===== src/rtl/note_spawner.sv =====
// note_spawner: turns a latched difficulty into a paced burst of note-spawn
// requests with pseudo-random lanes over a valid/ready handshake.
module note_spawner #(
   parameter int         BASE_PERIOD = 64,
   parameter int         TIMER_W     = 24,
   parameter int         N_LOW       = 8,
   parameter int         N_MID       = 12,
   parameter int         N_HIGH      = 16,
   parameter logic [7:0] LFSR_SEED   = 8'hA5
) (
   input  logic       clk,
   input  logic       rst,
   input  logic [2:0] level,
   input  logic       level_valid,
   input  logic       spawn_ready,
   output logic       spawn_valid,
   output logic [1:0] spawn_lane,
   output logic [4:0] notes_left,
   output logic [2:0] speed,
   output logic       busy,
   output logic       done,
   output logic       level_err
);
   typedef enum logic [1:0] {S_IDLE, S_RUN, S_WAIT_ACK, S_DONE} state_t;

   localparam logic [TIMER_W-1:0] P_LOW  = TIMER_W'(BASE_PERIOD);
   localparam logic [TIMER_W-1:0] P_MID  = TIMER_W'(BASE_PERIOD / 2);
   localparam logic [TIMER_W-1:0] P_HIGH = TIMER_W'(BASE_PERIOD / 4);
   localparam logic [TIMER_W-1:0] ONE    = TIMER_W'(1);

   state_t             state_q, state_d;
   logic [TIMER_W-1:0] timer_q, timer_d, period_q, period_d;
   logic [7:0]         lfsr_q, lfsr_d;
   logic               spawn_valid_q, spawn_valid_d;
   logic [1:0]         spawn_lane_q, spawn_lane_d;
   logic [4:0]         notes_left_q, notes_left_d;
   logic [2:0]         speed_q, speed_d;
   logic               busy_q, busy_d;
   logic               done_q, done_d;
   logic               level_err_q, level_err_d;
   logic               legal;
   logic [4:0]         n_sel;
   logic [TIMER_W-1:0] p_sel;

   always_comb begin
      lfsr_d        = {lfsr_q[6:0], lfsr_q[7] ^ lfsr_q[5] ^ lfsr_q[4] ^ lfsr_q[3]};
      legal         = (level == 3'b001) || (level == 3'b010) || (level == 3'b100);
      n_sel         = level[2] ? 5'(N_HIGH) : level[1] ? 5'(N_MID) : 5'(N_LOW);
      p_sel         = level[2] ? P_HIGH : level[1] ? P_MID : P_LOW;
      state_d       = state_q;
      timer_d       = timer_q;
      period_d      = period_q;
      spawn_valid_d = spawn_valid_q;
      spawn_lane_d  = spawn_lane_q;
      notes_left_d  = notes_left_q;
      speed_d       = speed_q;
      done_d        = done_q;
      level_err_d   = level_err_q;
      case (state_q)
         S_IDLE: begin
            if (level_valid && legal) begin
               state_d      = S_RUN;
               notes_left_d = n_sel;
               period_d     = p_sel;
               timer_d      = p_sel - ONE;
               speed_d      = level;
               level_err_d  = 1'b0;
            end else if (level_valid) begin
               level_err_d  = 1'b1;
            end
         end
         S_RUN, S_WAIT_ACK: begin
            // a dropped level_valid is a player restart and wins over any handshake
            if (!level_valid) begin
               state_d       = S_IDLE;
               spawn_valid_d = 1'b0;
               notes_left_d  = 5'd0;
               speed_d       = 3'd0;
            end else if (state_q == S_RUN) begin
               timer_d = timer_q - ONE;
               if (timer_q == '0) begin
                  state_d       = S_WAIT_ACK;
                  spawn_valid_d = 1'b1;
                  spawn_lane_d  = lfsr_q[1:0];
                  timer_d       = timer_q;
               end
            end else if (spawn_ready) begin
               spawn_valid_d = 1'b0;
               notes_left_d  = notes_left_q - 5'd1;
               state_d       = (notes_left_q == 5'd1) ? S_DONE : S_RUN;
               done_d        = (notes_left_q == 5'd1);
               timer_d       = period_q - ONE;
            end
         end
         default: begin
            if (!level_valid) begin
               state_d = S_IDLE;
               done_d  = 1'b0;
               speed_d = 3'd0;
            end
         end
      endcase
      busy_d = (state_d == S_RUN) || (state_d == S_WAIT_ACK);
   end

   always_ff @(posedge clk or posedge rst) begin
      if (rst) begin
         state_q       <= S_IDLE;
         timer_q       <= '0;
         period_q      <= '0;
         lfsr_q        <= LFSR_SEED;
         spawn_valid_q <= 1'b0;
         spawn_lane_q  <= 2'd0;
         notes_left_q  <= 5'd0;
         speed_q       <= 3'd0;
         busy_q        <= 1'b0;
         done_q        <= 1'b0;
         level_err_q   <= 1'b0;
      end else begin
         state_q       <= state_d;
         timer_q       <= timer_d;
         period_q      <= period_d;
         lfsr_q        <= lfsr_d;
         spawn_valid_q <= spawn_valid_d;
         spawn_lane_q  <= spawn_lane_d;
         notes_left_q  <= notes_left_d;
         speed_q       <= speed_d;
         busy_q        <= busy_d;
         done_q        <= done_d;
         level_err_q   <= level_err_d;
      end
   end

   assign spawn_valid = spawn_valid_q;
   assign spawn_lane  = spawn_lane_q;
   assign notes_left  = notes_left_q;
   assign speed       = speed_q;
   assign busy        = busy_q;
   assign done        = done_q;
   assign level_err   = level_err_q;
endmodule


===== config.mk =====
export PLATFORM = asap7
export DESIGN_NAME = note_spawner
export DESIGN_NICKNAME = d
export VERILOG_FILES = /design/src/rtl/note_spawner.sv
export SDC_FILE = /design/constraint.sdc
export NUM_CORES = 1
export LEC_CHECK = 0
export ABC_AREA = 1
export BUFFER_PORTS_ARGS = -buffer_cell BUFx2_ASAP7_75t_R
export CORE_UTILIZATION = 45
export CORNER = WC
export CTS_CLUSTER_SIZE = 16
export DETAILED_ROUTE_END_ITERATION = 6
export HOLD_SLACK_MARGIN = 8.0
export PLACE_DENSITY_LB_ADDON = 0.2
export SETUP_SLACK_MARGIN = 30.0
export SKIP_CTS_REPAIR_TIMING = 1
export SLEW_MARGIN = 20
export SYNTH_ARGS = -nofsm -noshare
export SYNTH_HDL_FRONTEND = slang
export SYNTH_SLANG_ARGS = --single-unit

===== constraint.sdc =====
# times in ps, capacitances in fF
create_clock -name clk -period 620 [get_ports clk]
set_clock_uncertainty 5 [all_clocks]
set_input_delay 124 -clock clk [delete_from_list [all_inputs] [get_ports clk]]
set_output_delay 124 -clock clk [all_outputs]
set_load 3 [all_outputs]

# Word level (Yosys, flattened, before mapping)
# Cells that the tools add are included.
totals:
  reg_bits: 72
  wordCells: 93
  out_inout_bits: 14
  in_bits: 7
classes:
  bitwise: 4
  eq_ne: 20
  n_mux: 37
  n_reduce_logical: 17
  add_sub_neg: 4
ops:
  columns: ["operator", "n"]
  rows:
  - ["two-way mux 24 bit", 5]
  - ["case mux 24 bit (2 select lines)", 1]
  - ["subtractor 24 x 1 -> 24 bit (second input constant)", 2]
  - ["two-way mux 5 bit", 5]
  - ["zero test 24 bit", 1]
  - ["two-way mux 2 bit", 7]
  - ["two-way mux 7 bit", 2]
  - ["two-way mux 3 bit", 4]
  - ["inequality test 3 bit (second input constant)", 4]
  - ["two-way mux 1 bit", 10]
  - ["case mux 5 bit (2 select lines)", 1]
  - ["AND reduction 5 bit", 2]
  - ["inequality test 2 bit (second input constant)", 4]
  - ["AND reduction 4 bit", 2]
  - ["subtractor 7 x 1 -> 8 bit (second input constant)", 1]
  - ["AND reduction 2 bit", 3]
  - ["== test 5 x 1 -> 1 bit (second input constant)", 1]
  - ["subtractor 5 x 1 -> 5 bit (second input constant)", 1]
  - ["== test 2 x 1 -> 1 bit (second input constant)", 2]
  - ["== test 2 bit (second input constant)", 2]
  - ["inequality test 2 x 1 -> 1 bit (second input constant)", 2]
  - ["case mux 2 bit (2 select lines)", 1]
  - ["nonzero test 2 bit", 2]
  - ["== test 3 x 1 -> 1 bit (second input constant)", 1]
  - ["12 further kinds", 16]

# Logic depth before layout (Yosys ltp)
# Gate-level depths: netlist of the first run.
logic_depth:
  depth_word: 8
  mapped_depth: 10
  ltp_nobuf: 10

# Least setup slack after synthesis of the first run
# Ideal clock, no wire load.
synth_timing:
  path_type: "register -> register"
  start: "reg state_q[0]"
  end: "reg timer_q[13]"
  synth_period_minus_slack_ps: 504.8
  t_required_ps: 578.2
  path_buffers: 1
  stages_incl_launch_ff: 10
  setup_ps: 36.8
  t_arrival_ps: 463.0
  setup_slack_ps: 115.2
  path_cell_list: "DFFASRHQNx1 INVx4 NAND2x2 NAND2x2 NAND2x1 AO21x1 AOI21x1 BUFx3 OAI21x1 OAI21x1"
synth_via:
  elab_chain_len: 4
  elab_cells_between_ends: 13
  classes_between: "eq/ne: 6; mux: 3; reduce/logical: 4"
synth_rtl:
  columns: ["item", "line", "rtl"]
  rows:
  - ["start: declaration", "31", "state_t state_q, state_d;"]
  - ["start signal: assignment", "120", "state_q <= state_d;"]
  - ["== test 2 x 1 -> 1 bit / == test 2 bit (equally long branches)", "59, 79", null]
  - ["OR reduction 2 bit / two-way mux 24 bit (equally long branches)", "59, 79", null]
  - ["inequality test 3 bit (no line), or another cell as far along", null, null]
  - ["AND reduction 5 bit (no line) / case mux 24 bit (2 select lines) (equally long branches)", null, null]
  - ["end signal: assignment", "121", "timer_q <= timer_d;"]
  - ["end: declaration", "32", "logic [TIMER_W-1:0] timer_q, timer_d, period_q, period_d;"]
# Parallel ways exist; a longest one is shown, timed or not. The select of a mux whose other input is x is not followed.
# A chain may end at the register's enable or synchronous reset.

# Worst setup path in the final report of the first run
layout_timing:
  start: "reg state_q[1]"
  end: "reg timer_q[11]"
# Same word-level chain as after synthesis.

==> results.cfg, run 1 <==
[run_status]
run_status = finished clean

[pwr]
vdd_drop_max_uv = 1890
power_mw = 0.313
p_leak_nw = 543
power_per_cell_area_nw_per_um2 = 5510

[floorplan]
die_width_um = 12.5
initial_core_util_pct = 46.2
dieArea_um2 = 156
boundaryPins = 21
placeableCoreArea_um2 = 107
floorplan.rows = 38
die_height_um = 12.5

[synthesis]
number_of_warnings_issued_by_yosys = 1
async_reset_ff_share_pct = 100
post_synth_inst_count = 380
yosys_register_bits = 51
predominant_post_synthesis_flop_cell = DFFASRHQNx1_ASAP7_75t_R
syn-cell-area_um2 = 49.4
ys_types = 28
ys_seq_area_share_pct = 39.1
synth_area_per_cell_um2 = 0.130

[critical_path]
cp.depth = 8
crit_path_start_kind = flip-flop
critPathBufInv = 2
worst_setup_path_end_kind = flip-flop
timing.critical_path.from = state_q[1]
timing.critical_path.fanout_max = 9
crit_slowest_cell = DFFASRHQNx1_ASAP7_75t_R
critPathTopFamily = simple AND/OR/NAND/NOR gates
cp.arrival_ps = 622
worstRegToRegCells = 8
setup.worst_path.class = flip-flop to flip-flop
max_stage_delay_ps = 134
path_cells = INVx2, NOR2x1, NAND2x1, AOI22x1, NAND3x1, BUFx2, XNOR2x2, OAI22x1
r2r-start = state_q[1]
critPathRequiredTime_ps = 675

[routing]
m3_wirelength_um = 452
drt-m2-wl_um = 375
drcViolationCount = 0
routedWlPerCell_um = 1.69
route.vias.total = 3445
top_layer = M5
m4WireLength_um = 62
via_per_inst = 6.37
drt_wl_total_um = 912
drtAntennaViolNets = 0
first_pass_iters = 3
number_of_drc_markers_in_iteration_0 = 80

[clock_tree]
cts_sinks = 51
cts-root-to-sink-buffers = 2
clk_pin_slew_ps = 78
cts_buffers = 5
tritoncts = done
htree_num_levels = 2
cts_root_buffer = BUFx2_ASAP7_75t_R
insertion_delay_ps = 92

[timing]
post-route-period-util_pct = 91.5
fmax_mhz = 1760
rsz0062_at_grt = no
fin_tns_setup_ps = 0
max_slew_margin_vs_limit_pct = 63.9
final_setup_viols = 0
final_hold_viol_count = 0
finalMaxSlewViolations = 0
transition_time_at_the_pin_with_the_least_slew_margin_ps = 115
finalWorstPathRequiredPeriod_ps = 567

[global_routing]
grt_util_all_layers_pct = 7.59
wire_length_of_the_first_global_routing_pass_um = 1510
globalRoute.totalOverflow = 0
grt_start_max_net_pins = 35
first_global_vias = 3181

[cells_and_area]
leading_cell_types_in_the_layout_fill_and_taps_excluded = 59 x INVx1_ASAP7_75t_R, 51 x DFFASRHQNx1_ASAP7_75t_R, 51 x TIEHIx1_ASAP7_75t_R, 48 x NAND2x1_ASAP7_75t_R
nNetsFinal = 471
final_layout_size_suffix_gt1_share_pct = 19.8
nFillCells = 585
num_antenna_cells = 0
flow.area_growth_from_synthesis_pct = 14.8
layout_commonest_cell = INVx1_ASAP7_75t_R

[placement]
gp_congestion = 0.541
buffer_ports.inserted = 20
hpwl_um = 692

[hold_path]
hold_path_class = primary input to async pin

[job]
cap_violations = 0
where the power goes:
group / leakage [nW] / internal [mW] / switching, mW
Combinational: 430 / 0.0708 / 0.0974
Sequential: 105 / 0.0868 / 0.0230
Clock: 8.25 / 0.00850 / 0.0255
Total: 543 / 0.166 / 0.146
routing by layer:
metal  global-route usage [%]  vias to the layer above
M7                          0                        -
M6                          0                        0
M5                       1.71                        0
M4                       1.99                       20
M3                       15.3                      139
M2                       18.1                     1946
M1                          -                     1340
path summary, 6_finish.rpt:
kind	end	slack, ps
worst max register to register	timer_q[11]	53
worst max-delay path	timer_q[11]	53
max in group asynchronous	timer_q[2]	474
min in group clk	lfsr_q[7]	51
worst min-delay path	timer_q[11]	23
worst min register to register	lfsr_q[7]	51
layout make-up:
type / instances / area [µm²] / area share (%)
multi-input combinational: 255 / 26.4 / 46.6
clock buffer: 5 / 0.365 / 0.642
sequential: 51 / 19.3 / 34.1
timing repair buffer: 36 / 3.02 / 5.32
tie: 51 / 2.23 / 3.93
clock inverter: 3 / 0.233 / 0.411
inverter: 64 / 2.90 / 5.11
tap: 76 / 2.22 / 3.91
per-stage QoR:
step	setup slack, ps	instance area [µm²]	utilization [%]	hold WS [ps]	cells
after detailed placement	39.6	55.4	51.9	64.3	528
after global placement	44.6	55.4	51.9	64.2	528
after floorplan	115	51.6	-	62.2	430
after CTS	30.9	56.0	52.4	52.4	536
final	52.7	56.7	53.1	23.1	541
after global routing	37.9	56.7	53.1	18.1	541
cells in the mapped netlist (3+ instances only):
master | number | share of area (%)
NAND2x2_ASAP7_75t_R | 3 | 0.88
AO21x1_ASAP7_75t_R | 35 | 6.2
NOR2x1_ASAP7_75t_R | 35 | 6.2
OAI21x1_ASAP7_75t_R | 34 | 8.0
AOI21x1_ASAP7_75t_R | 13 | 3.1
INVx1_ASAP7_75t_R | 60 | 5.3
XOR2x2_ASAP7_75t_R | 10 | 3.2
INVx2_ASAP7_75t_R | 3 | 0.35
AND2x2_ASAP7_75t_R | 17 | 3.0
AND4x1_ASAP7_75t_R | 8 | 1.7
OR3x1_ASAP7_75t_R | 10 | 1.8
OAI22x1_ASAP7_75t_R | 6 | 1.8
AND3x1_ASAP7_75t_R | 7 | 1.2
NAND3x1_ASAP7_75t_R | 5 | 1.6
NOR3x1_ASAP7_75t_R | 8 | 2.6
NAND2x1_ASAP7_75t_R | 49 | 8.7
BUFx2_ASAP7_75t_R | 4 | 0.59
BUFx3_ASAP7_75t_R | 4 | 0.71
OA21x2_ASAP7_75t_R | 10 | 2.1
DFFASRHQNx1_ASAP7_75t_R | 51 | 39
logic make-up after synthesis:
kind of cell | after synthesis | synth area share (%)
buf+inv | 73 | 7.43
simple gates | 144 | 28.2
compound gates | 100 | 21.6
other cells | 1 | 0.0885
flops | 51 | 39.1
xor+xnor | 11 | 3.57
state kept, by name, indices dropped and copies added (netlist names):
name	count
timer_q	24
lfsr_q	8
notes_left	5
period_q	3
speed	3
spawn_lane	2
state_q	2
busy	1
done	1
level_err	1
spawn_valid	1
(Power assumes the default switching activity.)
==> run 2: changes to the inputs <==
--- a/config.mk
+++ b/config.mk
@@ -11,6 +11,7 @@
 export CORNER = WC
 export CTS_CLUSTER_SIZE = 16
 export DETAILED_ROUTE_END_ITERATION = 6
+export GPL_TIMING_DRIVEN = 0
 export HOLD_SLACK_MARGIN = 8.0
 export PLACE_DENSITY_LB_ADDON = 0.2
 export SETUP_SLACK_MARGIN = 30.0
==> run 2 against run 1 <==
Sequential share of layout area about the same. Cell count fell by 0.74%. Global-route usage grew 0.17 points. Combinational power about the same. Worst setup slack gained 1.6 ps. Register-to-register slack better by 2 ps. Critical path depth up 1. Routed wire length increased by 2.1%. Total power up 0.95%. Core utilization fell by 0.068 points. Die area did not move. Fmax increased by 0.29%. Largest cell class unchanged. Largest power group unchanged.
==> results.cfg, run 2 (same netlist as run 1, synthesis figures left out) <==
[timing]
fin_tns_setup_ps = 0
max_slew_margin_vs_limit_pct = 58.0
transition_time_at_the_pin_with_the_least_slew_margin_ps = 134
final_setup_viols = 0
finalWorstPathRequiredPeriod_ps = 566
post-route-period-util_pct = 91.2
rsz0062_at_grt = no
finalMaxSlewViolations = 0
fmax_mhz = 1770
final_hold_viol_count = 0

[cells_and_area]
largest_register = timer_q
nFillCells = 578
leading_cell_types_in_the_layout_fill_and_taps_excluded = 59 x INVx1_ASAP7_75t_R, 51 x DFFASRHQNx1_ASAP7_75t_R, 51 x TIEHIx1_ASAP7_75t_R, 49 x NAND2x1_ASAP7_75t_R
nNetsFinal = 467
flow.area_growth_from_synthesis_pct = 14.6
num_antenna_cells = 0
fin_cells = 537
largest_reg_flops = 24
layout_commonest_cell = INVx1_ASAP7_75t_R
final_layout_size_suffix_gt1_share_pct = 18.9

[critical_path]
critPathBufInv = 2
worst_setup_path_end_kind = flip-flop
critPathRequiredTime_ps = 675
max_stage_delay_ps = 133
cp.arrival_ps = 621
setup.worst_path.class = flip-flop to flip-flop
path_cells = INVx4, NAND2x2, NAND2x2, NAND2x1, AO21x1, AOI21x1, BUFx4f, OAI22x1, OAI21x1
crit_slowest_cell = DFFASRHQNx1_ASAP7_75t_R
crit_path_start_kind = flip-flop
timing.critical_path.fanout_max = 10
timing.critical_path.from = state_q[0]
critPathTopFamily = compound AO/OA/AOI/OAI gates
r2r-start = state_q[0]
critical-path-top-cell-by-count = NAND2x2_ASAP7_75t_R

[clock_tree]
clk_pin_slew_ps = 75
cts_sinks = 51
tritoncts = done
htree_num_levels = 2
cts_root_buffer = BUFx2_ASAP7_75t_R
cts_buffers = 5
cts-root-to-sink-buffers = 2
insertion_delay_ps = 90

[routing]
routedWlPerCell_um = 1.73
drcViolationCount = 0
m3_wirelength_um = 469
first_pass_iters = 3
drt-m2-wl_um = 382
number_of_drc_markers_in_iteration_0 = 55
drt_wl_total_um = 931
via_per_inst = 6.44
m4WireLength_um = 59
route.vias.total = 3459
drtAntennaViolNets = 0

[global_routing]
grt_util_all_layers_pct = 7.76
grt_start_max_net_pins = 21
globalRoute.totalOverflow = 0
first_global_vias = 3232
wire_length_of_the_first_global_routing_pass_um = 1530

[placement]
buffer_ports.inserted = 20
gp_congestion = 0.575
hpwl_um = 710
placed_cells = 528

[floorplan]
dieArea_um2 = 156
die_width_um = 12.5
floorplan.rows = 38
die_height_um = 12.5
initial_core_util_pct = 46.2
placeableCoreArea_um2 = 107
boundaryPins = 21

[pwr]
power_per_cell_area_nw_per_um2 = 5570
p_leak_nw = 546
vdd_drop_max_uv = 2060

[job]
cap_violations = 0

[run_status]
run_status = finished clean

[hold_path]
hold_path_class = primary input to async pin
## run 2: cell type report
class	instances	area [µm²]	share of cell area [%]
clock inverters	2	0.175	0.309
repair buffers	23	2.03	3.58
flip-flops and latches	51	19.3	34.1
well taps	76	2.22	3.91
plain buffers	9	0.816	1.44
multi-input cells	255	26.4	46.6
clock buffers	6	0.569	1.00
tie cells	51	2.23	3.94
inverters	64	2.92	5.15
## run 2: path summary, 6_finish.rpt
kind                            slack [ps]     endpoint  cells after the start
worst max-delay path                    54   timer_q[3]                      9
worst min-delay path                    30  timer_q[15]                      2
worst max register to register          54   timer_q[3]                      9
worst min register to register          50    lfsr_q[7]                      1
max in group asynchronous              425    lfsr_q[0]                      4
min in group clk                        50    lfsr_q[7]                      1
## run 2: through the flow
| stage | setup WS [ps] | instance area, µm² | utilization [%] | hold WS [ps] | power [mW] |
|---|---|---|---|---|---|
| global route | 33.8 | 56.7 | 53.0 | 26.3 | 0.329 |
| finish | 54.4 | 56.7 | 53.0 | 30.5 | 0.316 |
| floorplan | 115 | 51.6 | - | 62.2 | 0.252 |
| global placement | 47.4 | 55.3 | 51.7 | 63.7 | 0.276 |
| detailed placement | 49.1 | 55.8 | 52.2 | 64.6 | 0.278 |
| CTS | 35.4 | 56.6 | 52.9 | 27.9 | 0.317 |
## run 2: worst register-to-register path, stage delays in order (launching register included)
cell	delay, ps
DFFASRHQNx1_ASAP7_75t_R	133
INVx4_ASAP7_75t_R	41
NAND2x2_ASAP7_75t_R	41
NAND2x2_ASAP7_75t_R	41
NAND2x1_ASAP7_75t_R	38
AO21x1_ASAP7_75t_R	48
AOI21x1_ASAP7_75t_R	70
BUFx4f_ASAP7_75t_R	75
OAI22x1_ASAP7_75t_R	30
OAI21x1_ASAP7_75t_R	15
## run 2: layer usage
layer	global-route usage [%]	up-vias	share of wire, %
M7	0	-	0
M6	0	0	0
M5	1.60	0	2.0
M4	1.88	16	6.3
M3	15.8	135	50
M2	18.5	1976	41
M1	-	1332	-
## run 2: where the power goes
group	internal (mW)	leakage (nW)	switching (mW)
Combinational	0.0695	430	0.0971
Clock	0.0134	11.8	0.0254
Sequential	0.0868	105	0.0228
==> run 3: changes to the inputs <==
--- a/config.mk
+++ b/config.mk
@@ -5,8 +5,9 @@
 export SDC_FILE = /design/constraint.sdc
 export NUM_CORES = 1
 export LEC_CHECK = 0
-export ABC_AREA = 1
 export BUFFER_PORTS_ARGS = -buffer_cell BUFx2_ASAP7_75t_R
+export CELL_PAD_IN_SITES_DETAIL_PLACEMENT = 0
+export CELL_PAD_IN_SITES_GLOBAL_PLACEMENT = 1
 export CORE_UTILIZATION = 45
 export CORNER = WC
 export CTS_CLUSTER_SIZE = 16
==> run 3 against run 2 <==
Worst hold slack worse by 0.44 ps. Synthesized cell count is 20% lower. Count of clock-buffer cells in the layout is 1 higher. Flip-flop and latch count stayed put. Sequential share of layout area is 3.9 points higher. Die area is 9.7% lower. Total power is 24% lower. Area after synthesis is 12% lower. Register-to-register slack better by 4 ps. Highest routed layer unchanged. Via count is 11% lower. Fmax is 0.78% higher. Routed wire length is 7.0% lower.
==> results.cfg, run 3 <==
[run_status]
run_status = finished clean

[hold_path]
hold_path_class = primary input to async pin

[pwr]
power_per_cell_area_nw_per_um2 = 4750
power_mw = 0.241
vdd_drop_max_uv = 1280
p_leak_nw = 513

[synthesis]
ys_types = 41
number_of_warnings_issued_by_yosys = 1
yosys_register_bits = 51
ys_top_cells_by_area = DFFASRHQNx1_ASAP7_75t_R 44%, AO21x1_ASAP7_75t_R 5.6%, OA21x2_ASAP7_75t_R 5.1%, INVx1_ASAP7_75t_R 4.5%, NAND2x1_ASAP7_75t_R 3.8%
synth_area_leader_cell = DFFASRHQNx1_ASAP7_75t_R
synthMostInstantiatedCell = DFFASRHQNx1_ASAP7_75t_R
syn-cell-area_um2 = 43.7
predominant_post_synthesis_flop_cell = DFFASRHQNx1_ASAP7_75t_R
async_reset_ff_share_pct = 100
ys_seq_area_share_pct = 44.2
yosysTopAreaCellShare_pct = 44.2
synth_area_per_cell_um2 = 0.144
yosys-top-cells-count = 51 x DFFASRHQNx1_ASAP7_75t_R, 45 x INVx1_ASAP7_75t_R, 28 x AO21x1_ASAP7_75t_R, 22 x OA21x2_ASAP7_75t_R, 19 x NAND2x1_ASAP7_75t_R
post_synth_inst_count = 304

[cells_and_area]
largest_register = timer_q
num_antenna_cells = 0
final_layout_size_suffix_gt1_share_pct = 29.8
leading_cell_types_in_the_layout_fill_and_taps_excluded = 51 x DFFASRHQNx1_ASAP7_75t_R, 51 x TIEHIx1_ASAP7_75t_R, 44 x INVx1_ASAP7_75t_R, 32 x BUFx2_ASAP7_75t_R, 28 x AO21x1_ASAP7_75t_R
final_area_um2 = 50.8
largest_reg_flops = 24
flow.area_growth_from_synthesis_pct = 16.3
nNetsFinal = 389

[global_routing]
grt_start_max_net_pins = 23
wire_length_of_the_first_global_routing_pass_um = 1390
groute.layer.m4.usage_pct = 1.80
most_crowded_layer_after_global_routing = M2
first_global_vias = 2879
globalRoute.totalOverflow = 0
grt_util_all_layers_pct = 7.79
globalRoutem3Util_pct = 15.5
grtUsagem2_pct = 18.9

[clock_tree]
cts_buffers = 5
tritoncts = done
cts_sinks = 51
insertion_delay_ps = 90
cts-root-to-sink-buffers = 2
clk_pin_slew_ps = 77
cts_root_buffer = BUFx2_ASAP7_75t_R
htree_num_levels = 2

[critical_path]
r2r-start = state_q[1]
crit_path_start_kind = flip-flop
timing.critical_path.fanout_max = 10
crit-reg2reg-capture = timer_q[18]
setup.worst_path.class = flip-flop to flip-flop
worst_setup_path_end_kind = flip-flop
cp.arrival_ps = 614
ff2ff_setup_slack_ps = 59
critPathRequiredTime_ps = 673
worstRegToRegCells = 9

[floorplan]
die_width_um = 11.9
placeableCoreArea_um2 = 95.5
initial_core_util_pct = 45.8
floorplan.rows = 36
boundaryPins = 21
dieArea_um2 = 141
die_height_um = 11.9

[routing]
drcViolationCount = 0
number_of_drc_markers_in_iteration_0 = 102
routedWlPerCell_um = 1.90
route.vias.total = 3069
drt_wl_total_um = 866
drtAntennaViolNets = 0
via_per_inst = 6.75
first_pass_iters = 3

[timing]
rsz0062_at_grt = no
post-route-period-util_pct = 90.5
final_hold_viol_count = 0
finalWorstPathRequiredPeriod_ps = 561
final_setup_viols = 0
finalHoldWorstSlack_ps = 30.0
max_slew_margin_vs_limit_pct = 60.1
transition_time_at_the_pin_with_the_least_slew_margin_ps = 128
finalMaxSlewViolations = 0
fin_tns_setup_ps = 0
setup_ws_ps = 58.8
fmax_mhz = 1780

[job]
cap_violations = 0

[placement]
hpwl_um = 608
buffer_ports.inserted = 19
gp_congestion = 0.556
placedInstanceArea_um2 = 50.0
dpl_ws_ps = 75.1
run 3: cell families (layout without fill, tap and decap cells):
family                    after synthesis  count (layout)  synth area share, %
other                                   1              51                0.100
and+or+nand+nor                        74              74                 16.6
xor gates and xnor gates                6               6                 2.23
buffers and inverters                  62              91                 8.74
DFF                                    51              51                 44.2
AOI/OAI and AO/OA                     110             110                 28.1
run 3: power by group:
part | total [mW] | leakage, nW | internal [mW] | switching [mW]
Sequential | 0.0899 | 108 | 0.0752 | 0.0146
Combinational | 0.108 | 389 | 0.0518 | 0.0555
Clock | 0.0437 | 15.3 | 0.0183 | 0.0255
Total | 0.241 | 513 | 0.145 | 0.0956
run 3: final cells by class:
type	instances	area, µm²
fill	553	44.7
inverter	46	2.07
clock buffer	7	0.773
buffer	16	1.78
timing repair buffer	21	1.91
tap	72	2.10
sequential	51	19.3
tie	51	2.23
multi-input combinational	190	20.5
clock inverter	1	0.117
run 3: worst max-delay path by stage:
stage | slack, ps | depth (start not counted) | from | to
global placement | 45 | 2 | rst | lfsr_q[2]
floorplan | 116 | 9 | state_q[1] | timer_q[18]
global route | 45 | 9 | state_q[1] | timer_q[18]
detailed placement | 75 | 9 | state_q[1] | timer_q[18]
finish | 59 | 9 | state_q[1] | timer_q[18]
CTS | 61 | 9 | state_q[1] | timer_q[18]
run 3: critical path, cell delays in order (launching register included):
cell and delay, ps:
DFFASRHQNx1_ASAP7_75t_R 135, INVx1_ASAP7_75t_R 72, OA21x2_ASAP7_75t_R 53, OA22x2_ASAP7_75t_R 34
BUFx6f_ASAP7_75t_R 30, AND2x2_ASAP7_75t_R 35, BUFx2_ASAP7_75t_R 52, NAND2x1_ASAP7_75t_R 35
OR4x1_ASAP7_75t_R 65, OAI21x1_ASAP7_75t_R 14
run 3: through the flow:
| stage | util [%] | std cells |
|---|---|---|
| finish | 53.2 | 455 |
| global placement | 51.7 | 445 |
| floorplan | - | 354 |
| CTS | 53.2 | 455 |
| detailed placement | 52.3 | 447 |
| global route | 53.2 | 455 |
run 3: routing by layer:
metal | share of wire [%] | routed length (µm)
M3 | 49 | 422
M4 | 6.5 | 56
M6 | 0 | 0
M2 | 43 | 369
M5 | 2.2 | 19
M7 | 0 | 0
